===== config.mk =====
export PLATFORM = ihp-sg13g2
export DESIGN_NAME = ads_init_sequencer
export DESIGN_NICKNAME = d
export VERILOG_FILES = /design/src/rtl/ads_init_sequencer.sv
export SDC_FILE = /design/constraint.sdc
export NUM_CORES = 1
export LEC_CHECK = 0
export ABC_AREA = 1
export BUFFER_PORTS_ARGS = -buffer_cell sg13g2_buf_2
export CAP_MARGIN = 10
export CORE_ASPECT_RATIO = 1.1
export CORE_UTILIZATION = 48
export DETAILED_ROUTE_END_ITERATION = 6
export HOLD_SLACK_MARGIN = 0.03
export PLACE_DENSITY = 0.71
export SETUP_SLACK_MARGIN = 0.5
export SYNTH_ARGS = -nofsm -noshare
export SYNTH_HDL_FRONTEND = slang
export SYNTH_SLANG_ARGS = --single-unit

===== constraint.sdc =====
create_clock -name SPI_SCLK_Temp -period 4.8 [get_ports SPI_SCLK_Temp]
set_clock_uncertainty 0.15 [all_clocks]
set_input_delay 0.24 -clock SPI_SCLK_Temp [delete_from_list [all_inputs] [get_ports SPI_SCLK_Temp]]
set_output_delay 0.24 -clock SPI_SCLK_Temp [all_outputs]
set_load 0.05 [all_outputs]

===== src/rtl/ads_init_sequencer.sv =====
// Frame-level command sequencer for the ADS131A0x SPI link: walks the power-up
// handshake, verifies each echoed word, then serves a single user command port.
module ads_init_sequencer #(
  parameter int WORD_BITS = 32,
  parameter int MAX_RETRY = 15
) (
  input  logic                 SPI_SCLK_Temp,
  input  logic                 reset_n,
  input  logic                 cs_n,
  input  logic                 miso_bit,
  output logic                 mosi_bit,
  input  logic                 user_req,
  input  logic [15:0]          user_cmd,
  output logic                 user_ack,
  output logic [15:0]          user_rsp,
  output logic                 user_rsp_valid,
  output logic [WORD_BITS-1:0] rsp_word,
  output logic                 rsp_valid,
  output logic                 init_done,
  output logic                 init_error,
  output logic [3:0]           seq_state,
  output logic [7:0]           retry_count
);
  localparam int CNT_W = $clog2(WORD_BITS);
  localparam int PAD_W = WORD_BITS - 16;
  localparam logic [7:0] RETRY_LIM = 8'(MAX_RETRY);
  localparam logic [CNT_W-1:0] LAST_BIT = CNT_W'(WORD_BITS - 1);

  typedef enum logic [3:0] {
    SYNC_CMD = 4'd0, SYNC_VFY = 4'd1,
    UNL_CMD  = 4'd2, UNL_VFY  = 4'd3,
    ENA_CMD  = 4'd4, ENA_VFY  = 4'd5,
    WAK_CMD  = 4'd6, WAK_VFY  = 4'd7,
    LCK_CMD  = 4'd8, LCK_VFY  = 4'd9,
    RUN      = 4'd10, ERROR   = 4'd11
  } state_t;

  state_t state, state_nxt, pass_st, fail_st;
  logic [CNT_W-1:0]     bit_cnt;
  logic [WORD_BITS-1:0] tx_sr, cur_cmd, cmd_nxt, resp_full;
  logic [WORD_BITS-2:0] rx_sr;
  logic [7:0]           retry_nxt;
  logic                 frame_end, vfy, accept, done_set, err_set, rsp_pend;

  function automatic logic [15:0] step_cmd(input state_t st);
    case (st)
      UNL_CMD: step_cmd = 16'h0655;
      ENA_CMD: step_cmd = 16'h4F0F;
      WAK_CMD: step_cmd = 16'h0033;
      LCK_CMD: step_cmd = 16'h0555;
      default: step_cmd = 16'h0000;
    endcase
  endfunction

  function automatic logic [15:0] step_echo(input state_t st);
    case (st)
      SYNC_VFY: step_echo = 16'hFF04;
      UNL_VFY:  step_echo = 16'h0655;
      ENA_VFY:  step_echo = 16'h2F0F;
      WAK_VFY:  step_echo = 16'h0033;
      LCK_VFY:  step_echo = 16'h0555;
      default:  step_echo = 16'h0000;
    endcase
  endfunction

  function automatic logic [7:0] sat_inc(input logic [7:0] v);
    sat_inc = (v == 8'hFF) ? v : v + 8'd1;
  endfunction

  assign frame_end = !cs_n && (bit_cnt == LAST_BIT);
  assign resp_full = {rx_sr, miso_bit};
  assign mosi_bit  = tx_sr[WORD_BITS-1];
  assign seq_state = state;

  always_comb begin
    state_nxt = state;
    pass_st   = state;
    fail_st   = state;
    retry_nxt = retry_count;
    vfy       = 1'b0;
    accept    = 1'b0;
    done_set  = 1'b0;
    err_set   = 1'b0;
    case (state)
      SYNC_CMD: state_nxt = SYNC_VFY;
      UNL_CMD:  state_nxt = UNL_VFY;
      ENA_CMD:  state_nxt = ENA_VFY;
      WAK_CMD:  state_nxt = WAK_VFY;
      LCK_CMD:  state_nxt = LCK_VFY;
      SYNC_VFY: begin vfy = 1'b1; pass_st = UNL_CMD; fail_st = SYNC_CMD; end
      UNL_VFY:  begin vfy = 1'b1; pass_st = ENA_CMD; fail_st = UNL_CMD;  end
      ENA_VFY:  begin vfy = 1'b1; pass_st = WAK_CMD; fail_st = ENA_CMD;  end
      WAK_VFY:  begin vfy = 1'b1; pass_st = LCK_CMD; fail_st = WAK_CMD;  end
      LCK_VFY:  begin vfy = 1'b1; pass_st = RUN;     fail_st = LCK_CMD;  end
      RUN:      accept = user_req;
      default:  ;
    endcase
    if (vfy) begin
      if (resp_full[WORD_BITS-1 -: 16] == step_echo(state)) begin
        state_nxt = pass_st;
        retry_nxt = 8'd0;
        done_set  = (pass_st == RUN);
      end else if (retry_count < RETRY_LIM) begin
        state_nxt = fail_st;
        retry_nxt = sat_inc(retry_count);
      end else begin
        state_nxt = ERROR;
        err_set   = 1'b1;
      end
    end
    cmd_nxt = accept ? {user_cmd, {PAD_W{1'b0}}} : {step_cmd(state_nxt), {PAD_W{1'b0}}};
  end

  // cur_cmd remembers the word loaded at the last frame end so an aborted frame re-sends it
  always_ff @(posedge SPI_SCLK_Temp) begin
    if (!reset_n) begin
      state          <= SYNC_CMD;
      bit_cnt        <= '0;
      tx_sr          <= '0;
      cur_cmd        <= '0;
      rx_sr          <= '0;
      rsp_word       <= '0;
      rsp_valid      <= 1'b0;
      user_ack       <= 1'b0;
      user_rsp       <= 16'h0000;
      user_rsp_valid <= 1'b0;
      init_done      <= 1'b0;
      init_error     <= 1'b0;
      retry_count    <= 8'd0;
      rsp_pend       <= 1'b0;
    end else begin
      rsp_valid      <= 1'b0;
      user_ack       <= 1'b0;
      user_rsp_valid <= 1'b0;
      if (cs_n) begin
        bit_cnt <= '0;
        tx_sr   <= cur_cmd;
      end else if (frame_end) begin
        bit_cnt     <= '0;
        rsp_word    <= resp_full;
        rsp_valid   <= 1'b1;
        tx_sr       <= cmd_nxt;
        cur_cmd     <= cmd_nxt;
        state       <= state_nxt;
        retry_count <= retry_nxt;
        if (done_set) init_done  <= 1'b1;
        if (err_set)  init_error <= 1'b1;
        if (rsp_pend) begin
          user_rsp       <= resp_full[WORD_BITS-1 -: 16];
          user_rsp_valid <= 1'b1;
        end
        rsp_pend <= accept;
        user_ack <= accept;
      end else begin
        bit_cnt <= bit_cnt + 1'b1;
        tx_sr   <= {tx_sr[WORD_BITS-2:0], 1'b0};
        rx_sr   <= {rx_sr[WORD_BITS-3:0], miso_bit};
      end
    end
  end
endmodule


==> results of run 1 <==
sequential cells by signal, summed over array words and instances (netlist names), 4 cells and up:
name         cells
rsp_word        32
rx_sr           31
cur_cmd         16
tx_sr           16
user_rsp        16
retry_count      8
bit_cnt          5
seq_state        4
critical path, cell delays in order (launching register included):
cell	delay, ns
dfrbpq_1	0.20
nand2_1	0.06
inv_1	0.06
nand2_1	0.05
inv_1	0.06
nand2_1	0.11
nor3_1	0.34
buf_1	0.26
buf_1	0.19
nand2_1	0.21
buf_1	0.18
buf_1	0.16
buf_1	0.18
o21ai_1	0.13
a21oi_1	0.06
layout by cell type, fill, tap and decap left out, drive strengths merged:
cell type / instances
a21o: 1
a21oi: 98
a221oi: 11
a22oi: 15
and3: 3
buf: 190
dfrbpq: 134
dlygate4sd3: 15
inv: 91
nand2: 75
nand2b: 2
nand3: 18
nand4: 2
nor2: 62
nor2b: 23
nor3: 20
o21ai: 78
tiehi: 134
xnor2: 2
logic make-up (layout without fill, tap and decap cells):
| group | after synthesis | after routing | synth area share |
|---|---|---|---|
| AOI/OAI and AO/OA | 203 | 203 | 0.175 |
| xor gates and xnor gates | 2 | 2 | 0.00260 |
| buffers and inverters | 128 | 296 | 0.0752 |
| DFF | 134 | 134 | 0.588 |
| other | 1 | 134 | 0.000650 |
| and+or+nand+nor | 205 | 205 | 0.159 |
per-stage QoR:
| stage | instances | area, um2 | power [uW] | utilization |
|---|---|---|---|---|
| finish | 974 | 14700 | 3010 | 0.656 |
| global route | 974 | 14700 | 3090 | 0.656 |
| CTS | 974 | 14700 | 3020 | 0.656 |
| detailed placement | 904 | 13000 | 1620 | 0.576 |
| global placement | 904 | 13000 | 1620 | 0.576 |
| floorplan | 806 | 12100 | 1600 | - |
how the worst max path moves through the flow:
stage | startpoint | end | slack (ns)
2_1_floorplan | seq_state[0] | tx_sr[27] | 2.80
3_5_place_dp | bit_cnt[0] | user_rsp[15] | 2.27
3_3_place_gp | bit_cnt[0] | user_rsp[14] | 2.45
6_report | bit_cnt[0] | user_rsp[15] | 2.28
5_1_grt | bit_cnt[0] | user_rsp[15] | 2.04
4_1_cts | bit_cnt[0] | user_rsp[15] | 2.27
power groups by stage:
stage | logic, uW | clock network, uW | registers, uW
global route | 89.8 | 1460 | 1540
detailed placement | 69.1 | 0 | 1550
global placement | 67.6 | 0 | 1550
floorplan | 49.8 | 0 | 1550
CTS | 77.0 | 1400 | 1540
finish | 79.2 | 1380 | 1540
layer usage:
layer	global-route usage	wire length (um)
Metal2	0.213	12000
Metal3	0.115	8160
Metal4	0.000127	624
Metal5	0	0
final cells by class:
class	instances	area, um2
Inverter	85	475
Clock buffer	49	1500
Fill cell	1091	7730
Clock inverter	6	32.7
Tie cell	134	973
Timing Repair Buffer	156	1420
Multi-Input combinational cell	410	3760
Sequential cell	134	6560
==> reports/qor.yml, run 1 <==
outcome:
  status: "finished with violations"
  violations: "fanout limit"
sta:
  setup_viol: 0
  finalCritPeriodShare: 0.526
  hold_viol: 0
  fmax_mhz: 396
  worst_slack_ns: 2.28
  relSlewSlack: 0.847
  tns_ns: 0
  min_period_ns: 2.52
  rsz0062_at_grt: "no"
  drv_slew: 0
  tightest_slew_ns: 0.385
  hold_ws_ns: 0.0797
  drv_fanout: 1
cts:
  clock_latency_ns: 0.36
  htreeDepth: 5
  numCtsBuffers: 49
  cts_tree: "done"
  post_cts_resized: 0
  clock_path_buffers: 3
  post-cts-setup-buffer-count: 0
  clock_sinks: 134
  clk_pin_slew_ns: 0.03
  cts_hold_buf: 15
  root_buffer: "buf_8"
synthesis:
  syn_area_um2: 11200
  yosys.area.top_type: "dfrbpq_1"
  postSynthCellCount: 673
  synth.ff_latch_count: 134
  seq_area_frac_synth: 0.588
  syn_area_per_cell_um2: 16.6
  yosysTopAreaCellShare: 0.588
  yosys-top-cells-area: "dfrbpq_1 59%, a21oi_1 7.6%, o21ai_1 6.3%"
  ys_warn_count: 1
  post-synth-top-count-cell: "dfrbpq_1"
  synth_common_cells: "134 x dfrbpq_1, 93 x a21oi_1, 80 x inv_1"
  synth_cell_types: 27
  synth_ff_type: "dfrbpq_1"
routing:
  postRouteAntennaNets: 0
  first_pass_iters: 4
  finalWirelength_mm: 20.7
  drc_errors: 0
  num_vias: 5153
  first_iter_violations: 273
  via_per_inst: 5.29
  wl_per_cell_um: 21.3
worst_hold_path:
  hp-start: "cs_n"
  min_path_type: "in2reg"
  holdPathEnd: "rsp_word[12]"
  hold_depth: 3
global_route:
  grt_pass1_wl_mm: 33.2
  grt-ovfl-total: 0
  grtUsageTotal: 0.0792
  grt_max_degree: 17
  antenna_found_initial: 0
  grt_pass1_vias: 5265
critical_path:
  cp_max_fo: 8
  critPathLaunchType: "register"
  cp_data_arrival_time_ns: 2.60
  regToRegSetupSlack_ns: 2.28
  r2r-end: "user_rsp[15]"
  rr_startpoint: "bit_cnt[0]"
  crit_required_ns: 4.88
  criticalPathCategory: "reg2reg"
  crit_path_end_kind: "register"
  ff2ff_path_depth: 14
placed_design:
  portBuffers: 86
  gp_congestion: 0.500
  dp_hpwl_mm: 16.0
  dp_slack_ns: 2.27
floorplanning:
  initial_utilization: 0.497
  tapCellCount: 0
  num_rows: 41
  die_w_um: 180
  core_area_um2: 22500
  ios: 87
  dieArea_um2: 35200
  fp.dieH_um: 195
finish:
  syn2layout_area_growth_pct: 31.9
  n_antenna_cell: 0
  layout-drive-gt1-share: 0.189
  final_nets: 991
power:
  p_clk_frac: 0.461
  intPower_uw: 2550
  power_density_nw_per_um2: 204
  peakVddDrop_mv: 3.09
  p_comb_frac: 0.026
  p_sw_uw: 456
  swShare: 0.152
  p_seq_frac: 0.513
  p_leak_uw: 0.585
job:
  drv_cap: 0
No activity file was read; power rests on OpenSTA's default activity.
==> run 2, diff against run 1 <==
==> constraint.sdc (replaced) <==
create_clock -name SPI_SCLK_Temp -period 2.43 [get_ports SPI_SCLK_Temp]
set_clock_uncertainty 0.15 [all_clocks]
set_input_delay 0.1215 -clock SPI_SCLK_Temp [delete_from_list [all_inputs] [get_ports SPI_SCLK_Temp]]
set_output_delay 0.1215 -clock SPI_SCLK_Temp [all_outputs]
set_load 0.05 [all_outputs]
==> reports/qor.yml, run 2 (synthesized netlist as in run 1, its figures left out) <==
outcome:
  status: "finished with violations"
  violations: "fanout limit"
critical_path:
  path_delay_family: "simple AND/OR/NAND/NOR gates"
  cp_max_fo: 5
  crit_path_end_kind: "register"
  critical_path.slowest_cell: "dfrbpq_2"
  criticalPathCategory: "reg2reg"
  worst_path_most_repeated_cell: "nand2_2"
  rr_startpoint: "seq_state[1]"
  max_stage_delay_ns: 0.20
  crit_path_start: "seq_state[1]"
  critPathLaunchType: "register"
  cp.buffers_inverters: 2
  cp_data_arrival_time_ns: 2.13
  crit_required_ns: 2.52
  cp_cell_sequence: "buf_8, nor3_2, nand2b_1, nand2_1, nand2_1, nor2_2, nand2_1, nor2_2, nand2_2, buf_8, nand2_2, nand2_2, nand2_2, nand2_2, nor2b_2, nand2_2, nand2_2, nand2_2, nand3_1, nor2b_1, nor2b_2"
floorplanning:
  core_area_um2: 22500
  die_w_um: 180
  initial_utilization: 0.497
  fp.dieH_um: 195
  dieArea_um2: 35200
  tapCellCount: 0
  ios: 87
  num_rows: 41
power:
  p_sw_uw: 919
  p_comb_frac: 0.028
  peakVddDrop_mv: 8.51
  p_seq_frac: 0.510
  p_leak_uw: 0.556
  swShare: 0.154
  p_clk_frac: 0.462
  intPower_uw: 5060
  power_density_nw_per_um2: 391
finish:
  multi_input_area_um2: 3860
  fillers: 1064
  syn2layout_area_growth_pct: 36.8
  largest_reg_flops: 32
  largest-register: "rsp_word"
  stdcell_area_um2: 15300
  layout-drive-gt1-share: 0.225
  final_nets: 1034
  seq_area_um2: 6570
  top_regs: "rsp_word x32, rx_sr x31"
  final_common_cell: "tiehi"
  final_cell_mix: "134 x tiehi, 130 x dfrbpq_1, 96 x buf_2"
  n_antenna_cell: 0
sta:
  setup_viol: 0
  drv_slew: 0
  relSlewSlack: 0.860
  drv_fanout: 1
  tns_ns: 0
  tightest_slew_ns: 0.352
  rsz0062_at_grt: "yes"
  fmax_mhz: 490
  min_period_ns: 2.04
  hold_viol: 0
  finalCritPeriodShare: 0.839
global_route:
  antenna_found_initial: 0
  grt_pass1_vias: 5523
  grtUsageTotal: 0.0846
  grt_max_degree: 17
  grt_pass1_wl_mm: 35.2
  grt-ovfl-total: 0
cts:
  cts_tree: "done"
  htreeDepth: 5
  clock_latency_ns: 0.37
  root_buffer: "buf_8"
  numCtsBuffers: 49
  clock_path_buffers: 3
  clock_sinks: 134
  clk_pin_slew_ns: 0.03
routing:
  via_per_inst: 5.33
  drc_errors: 0
  finalWirelength_mm: 22.1
  num_vias: 5430
  wl_per_cell_um: 21.7
  postRouteAntennaNets: 0
  first_iter_violations: 292
  first_pass_iters: 4
placed_design:
  placed_area_um2: 13000
  dp_hpwl_mm: 16.2
  gp_congestion: 0.493
  portBuffers: 86
worst_hold_path:
  min_path_type: "in2reg"
  hp-start: "user_req"
job:
  drv_cap: 0
## run 2: cell count changes in the layout (fill, tap and decap cells not counted), moves of 3 or more
cell	before	now
nor2_1	53	46
nor2_2	9	16
a21oi_1	93	85
a21oi_2	5	13
inv_1	86	81
nand2_1	55	50
dfrbpq_2	0	4
dfrbpq_1	134	130
dlygate4sd3_1	15	19
buf_8	33	36
nand2_2	20	25
inv_2	4	9
buf_2	86	96
buf_1	55	83
## run 2: tightest hold or removal path, stage by stage
cell and delay (ns):
buf_2 0.07, nand3_1 0.12, nor2b_1 0.06, o21ai_1 0.11, a21oi_1 0.04
## run 2: layout make-up
| type | instances | share of cell area |
|---|---|---|
| Inverter | 85 | 0.0317 |
| Multi-Input combinational cell | 410 | 0.253 |
| Clock inverter | 6 | 0.00214 |
| Tie cell | 134 | 0.0636 |
| Timing Repair Buffer | 199 | 0.120 |
| Sequential cell | 134 | 0.430 |
| Clock buffer | 51 | 0.0994 |
## run 2: power groups by stage
stage                     registers [uW]  clock network, uW  logic (uW)
final                               3050               2760         166
after global routing                3050               2900         187
after CTS                           3050               2790         160
after detailed placement            3070                  0         137
after global placement              3070                  0         135
after floorplan                     3060                  0        98.2
## run 2: path summary, 6_finish.rpt
kind                                    end  slack, ns  cells past startpoint
worst min register to register   bit_cnt[0]       0.13                      1
worst max register to register    tx_sr[16]       0.39                     21
worst max-delay path              tx_sr[16]       0.39                     21
worst min-delay path            cur_cmd[28]       0.05                      5
## run 2: what timing repair did
action | in CTS | in global routing
hold buffers | 19 | 0
setup endpoints to repair | 36 | 40
pin swaps | 19 | 14
endpoints found under the hold margin | 57 | 0
gates resized for setup | 20 | 23
setup buffers | 29 | 7
## run 2: per-layer routing
metal   share of wire  wire, um  up-vias  track usage
Metal1              -         -     2891            -
Metal2           0.57     12700     2390        0.230
Metal3           0.39      8570      149        0.118
Metal4          0.040       879        0      0.00354
Metal5              0         0        -            0
## run 2: through the flow
step | cells | hold slack, ns | utilization | worst slack (ns) | power (uW)
final | 1019 | 0.0506 | 0.680 | 0.391 | 5980
after global routing | 1019 | 0.0934 | 0.680 | 0.206 | 6140
after CTS | 1012 | 0.0515 | 0.675 | 0.434 | 6000
after detailed placement | 907 | 0.121 | 0.578 | 0.336 | 3210
after global placement | 907 | 0.105 | 0.578 | 0.391 | 3210
after floorplan | 806 | 0.0834 | - | 0.532 | 3160
==> run 3, diff against run 2 <==
--- a/config.mk
+++ b/config.mk
@@ -12,7 +12,7 @@
 export CORE_UTILIZATION = 48
 export DETAILED_ROUTE_END_ITERATION = 6
 export HOLD_SLACK_MARGIN = 0.03
-export PLACE_DENSITY = 0.71
+export PLACE_DENSITY = 0.74
 export SETUP_SLACK_MARGIN = 0.5
 export SYNTH_ARGS = -nofsm -noshare
 export SYNTH_HDL_FRONTEND = slang
==> constraint.sdc (replaced) <==
create_clock -name SPI_SCLK_Temp -period 1.8 [get_ports SPI_SCLK_Temp]
set_clock_uncertainty 0.15 [all_clocks]
set_input_delay 0.09 -clock SPI_SCLK_Temp [delete_from_list [all_inputs] [get_ports SPI_SCLK_Temp]]
set_output_delay 0.09 -clock SPI_SCLK_Temp [all_outputs]
set_load 0.05 [all_outputs]
==> reports/qor.yml, run 3 (synthesized netlist as in run 1, its figures left out) <==
critical_path:
  crit_path_end_kind: "register"
  cp.buffers_inverters: 2
  cp_data_arrival_time_ns: 2.46
  path_delay_family: "simple AND/OR/NAND/NOR gates"
  crit_path_start: "seq_state[1]"
  critPathLaunchType: "register"
  rr_startpoint: "seq_state[1]"
  cp_max_fo: 7
  cp_cell_sequence: "nor2_2, nand2_2, nand2_2, nor3_1, nor2_1, nand2_2, nor2_2, nand2_2, buf_1, inv_4, nand2_2, nand2_2, nand2_2, nand2_2, nand3_1, nor2_2, nor2b_2, nand3_1, nor2b_1, nor2b_2"
  critical_path.slowest_cell: "dfrbpq_2"
  crit_required_ns: 1.89
  regToRegSetupSlack_ns: -0.56
  criticalPathCategory: "reg2reg"
  max_stage_delay_ns: 0.23
  worst_path_most_repeated_cell: "nand2_2"
finish:
  final_common_cell: "tiehi"
  n_antenna_cell: 0
  syn2layout_area_growth_pct: 63.1
  final_nets: 1161
  top_regs: "rsp_word x32, rx_sr x31"
  layout-drive-gt1-share: 0.334
  fillers: 695
  largest_reg_flops: 32
  final_cell_mix: "134 x tiehi, 132 x buf_1, 129 x dfrbpq_1"
  largest-register: "rsp_word"
  post-route-util: 0.811
  final_cells: 1147
power:
  p_leak_uw: 0.483
  p_comb_frac: 0.042
  swShare: 0.168
  p_clk_frac: 0.462
  p_seq_frac: 0.496
  p_sw_uw: 1400
  peakVddDrop_mv: 9.27
  power_uw: 8300
  power_density_nw_per_um2: 456
  intPower_uw: 6900
placed_design:
  portBuffers: 86
  dp.cells: 960
  gp_congestion: 0.500
  dp_hpwl_mm: 16.0
sta:
  drv_fanout: 1
  drv_slew: 0
  rsz0062_at_grt: "yes"
  hold_viol: 0
  worst_slack_ns: -0.562
  min_period_ns: 2.36
  tightest_slew_ns: 0.271
  relSlewSlack: 0.892
  fmax_mhz: 423
  setup_viol: 36
  finalCritPeriodShare: 1.31
worst_hold_path:
  min_path_type: "in2reg"
  hp-start: "cs_n"
floorplanning:
  fp.dieH_um: 195
  num_rows: 41
  core_area_um2: 22500
  die_w_um: 180
  initial_utilization: 0.497
  tapCellCount: 0
  ios: 87
  dieArea_um2: 35200
routing:
  via_per_inst: 6.12
  num_vias: 7018
  finalWirelength_mm: 34.2
  wl_per_cell_um: 29.8
  postRouteAntennaNets: 0
  first_iter_violations: 726
  first_pass_iters: 5
  drc_errors: 0
global_route:
  grt_pass1_wl_mm: 40.8
  grt_max_degree: 17
  antenna_found_initial: 0
  grt_pass1_vias: 6087
  grtUsageTotal: 0.100
  grt-ovfl-total: 0
cts:
  clk_pin_slew_ns: 0.03
  numCtsBuffers: 49
  cts_tree: "done"
  clock_sinks: 134
  clock_latency_ns: 0.38
  cts_hold_buf: 22
  root_buffer: "buf_8"
  htreeDepth: 5
  clock_path_buffers: 3
outcome:
  status: "finished with violations"
  violations: "fanout limit, setup timing"
job:
  drv_cap: 0
[run 3: layer usage]
metal,global-route usage,wire (um)
Metal2,0.273,17200
Metal4,0.0124,4520
Metal5,0,85
Metal3,0.133,12400
[run 3: final timing paths]
check / endpoint / cells past startpoint
worst min register to register: tx_sr[23] / 2
worst max-delay path: cur_cmd[16] / 20
worst min-delay path: user_ack / 7
worst max register to register: cur_cmd[16] / 20
[run 3: final cells by class]
cell class | instances | area, um2 | area share
Clock buffer | 52 | 1530 | 0.0838
Sequential cell | 134 | 6570 | 0.361
Inverter | 85 | 501 | 0.0275
Tie cell | 134 | 973 | 0.0534
Clock inverter | 6 | 32.7 | 0.00179
Multi-Input combinational cell | 410 | 4200 | 0.231
Timing Repair Buffer | 326 | 4410 | 0.242
[run 3: per-stage QoR]
| step | hold slack, ns | worst slack (ns) | TNS [ns] | cell area, um2 |
|---|---|---|---|---|
| 2_1_floorplan | 0.0519 | -0.0971 | -1.55 | 12200 |
| 3_3_place_gp | 0.112 | -0.115 | -2.00 | 13500 |
| 3_5_place_dp | 0.118 | -0.147 | -2.60 | 13500 |
| 4_1_cts | 0.0507 | -0.139 | -2.52 | 16700 |
| 5_1_grt | 0.0323 | -0.686 | -18.48 | 18200 |
| 6_report | 0.0460 | -0.562 | -13.74 | 18200 |
[run 3: worst reg2reg max path, delay by kind of cell (launching register included)]
family | cells | stage delay (ns)
AND/OR/NAND/NOR | 18 | 1.71
flip-flops | 1 | 0.23
buffers and inverters | 2 | 0.15
[run 3: power by group through the flow]
stage	Sequential [uW]	Clock, uW	Combinational [uW]
3_5_place_dp	4140	0	195
5_1_grt	4120	4000	375
4_1_cts	4110	3760	275
2_1_floorplan	4140	0	133
3_3_place_gp	4140	0	194
6_report	4120	3830	350
[run 3: what timing repair did]
action,in CTS,in global routing
endpoints found under the hold margin,54,1
endpoints found under the setup margin,134,134
setup buffers,67,40
gates resized for setup,123,151
pin swaps,34,60
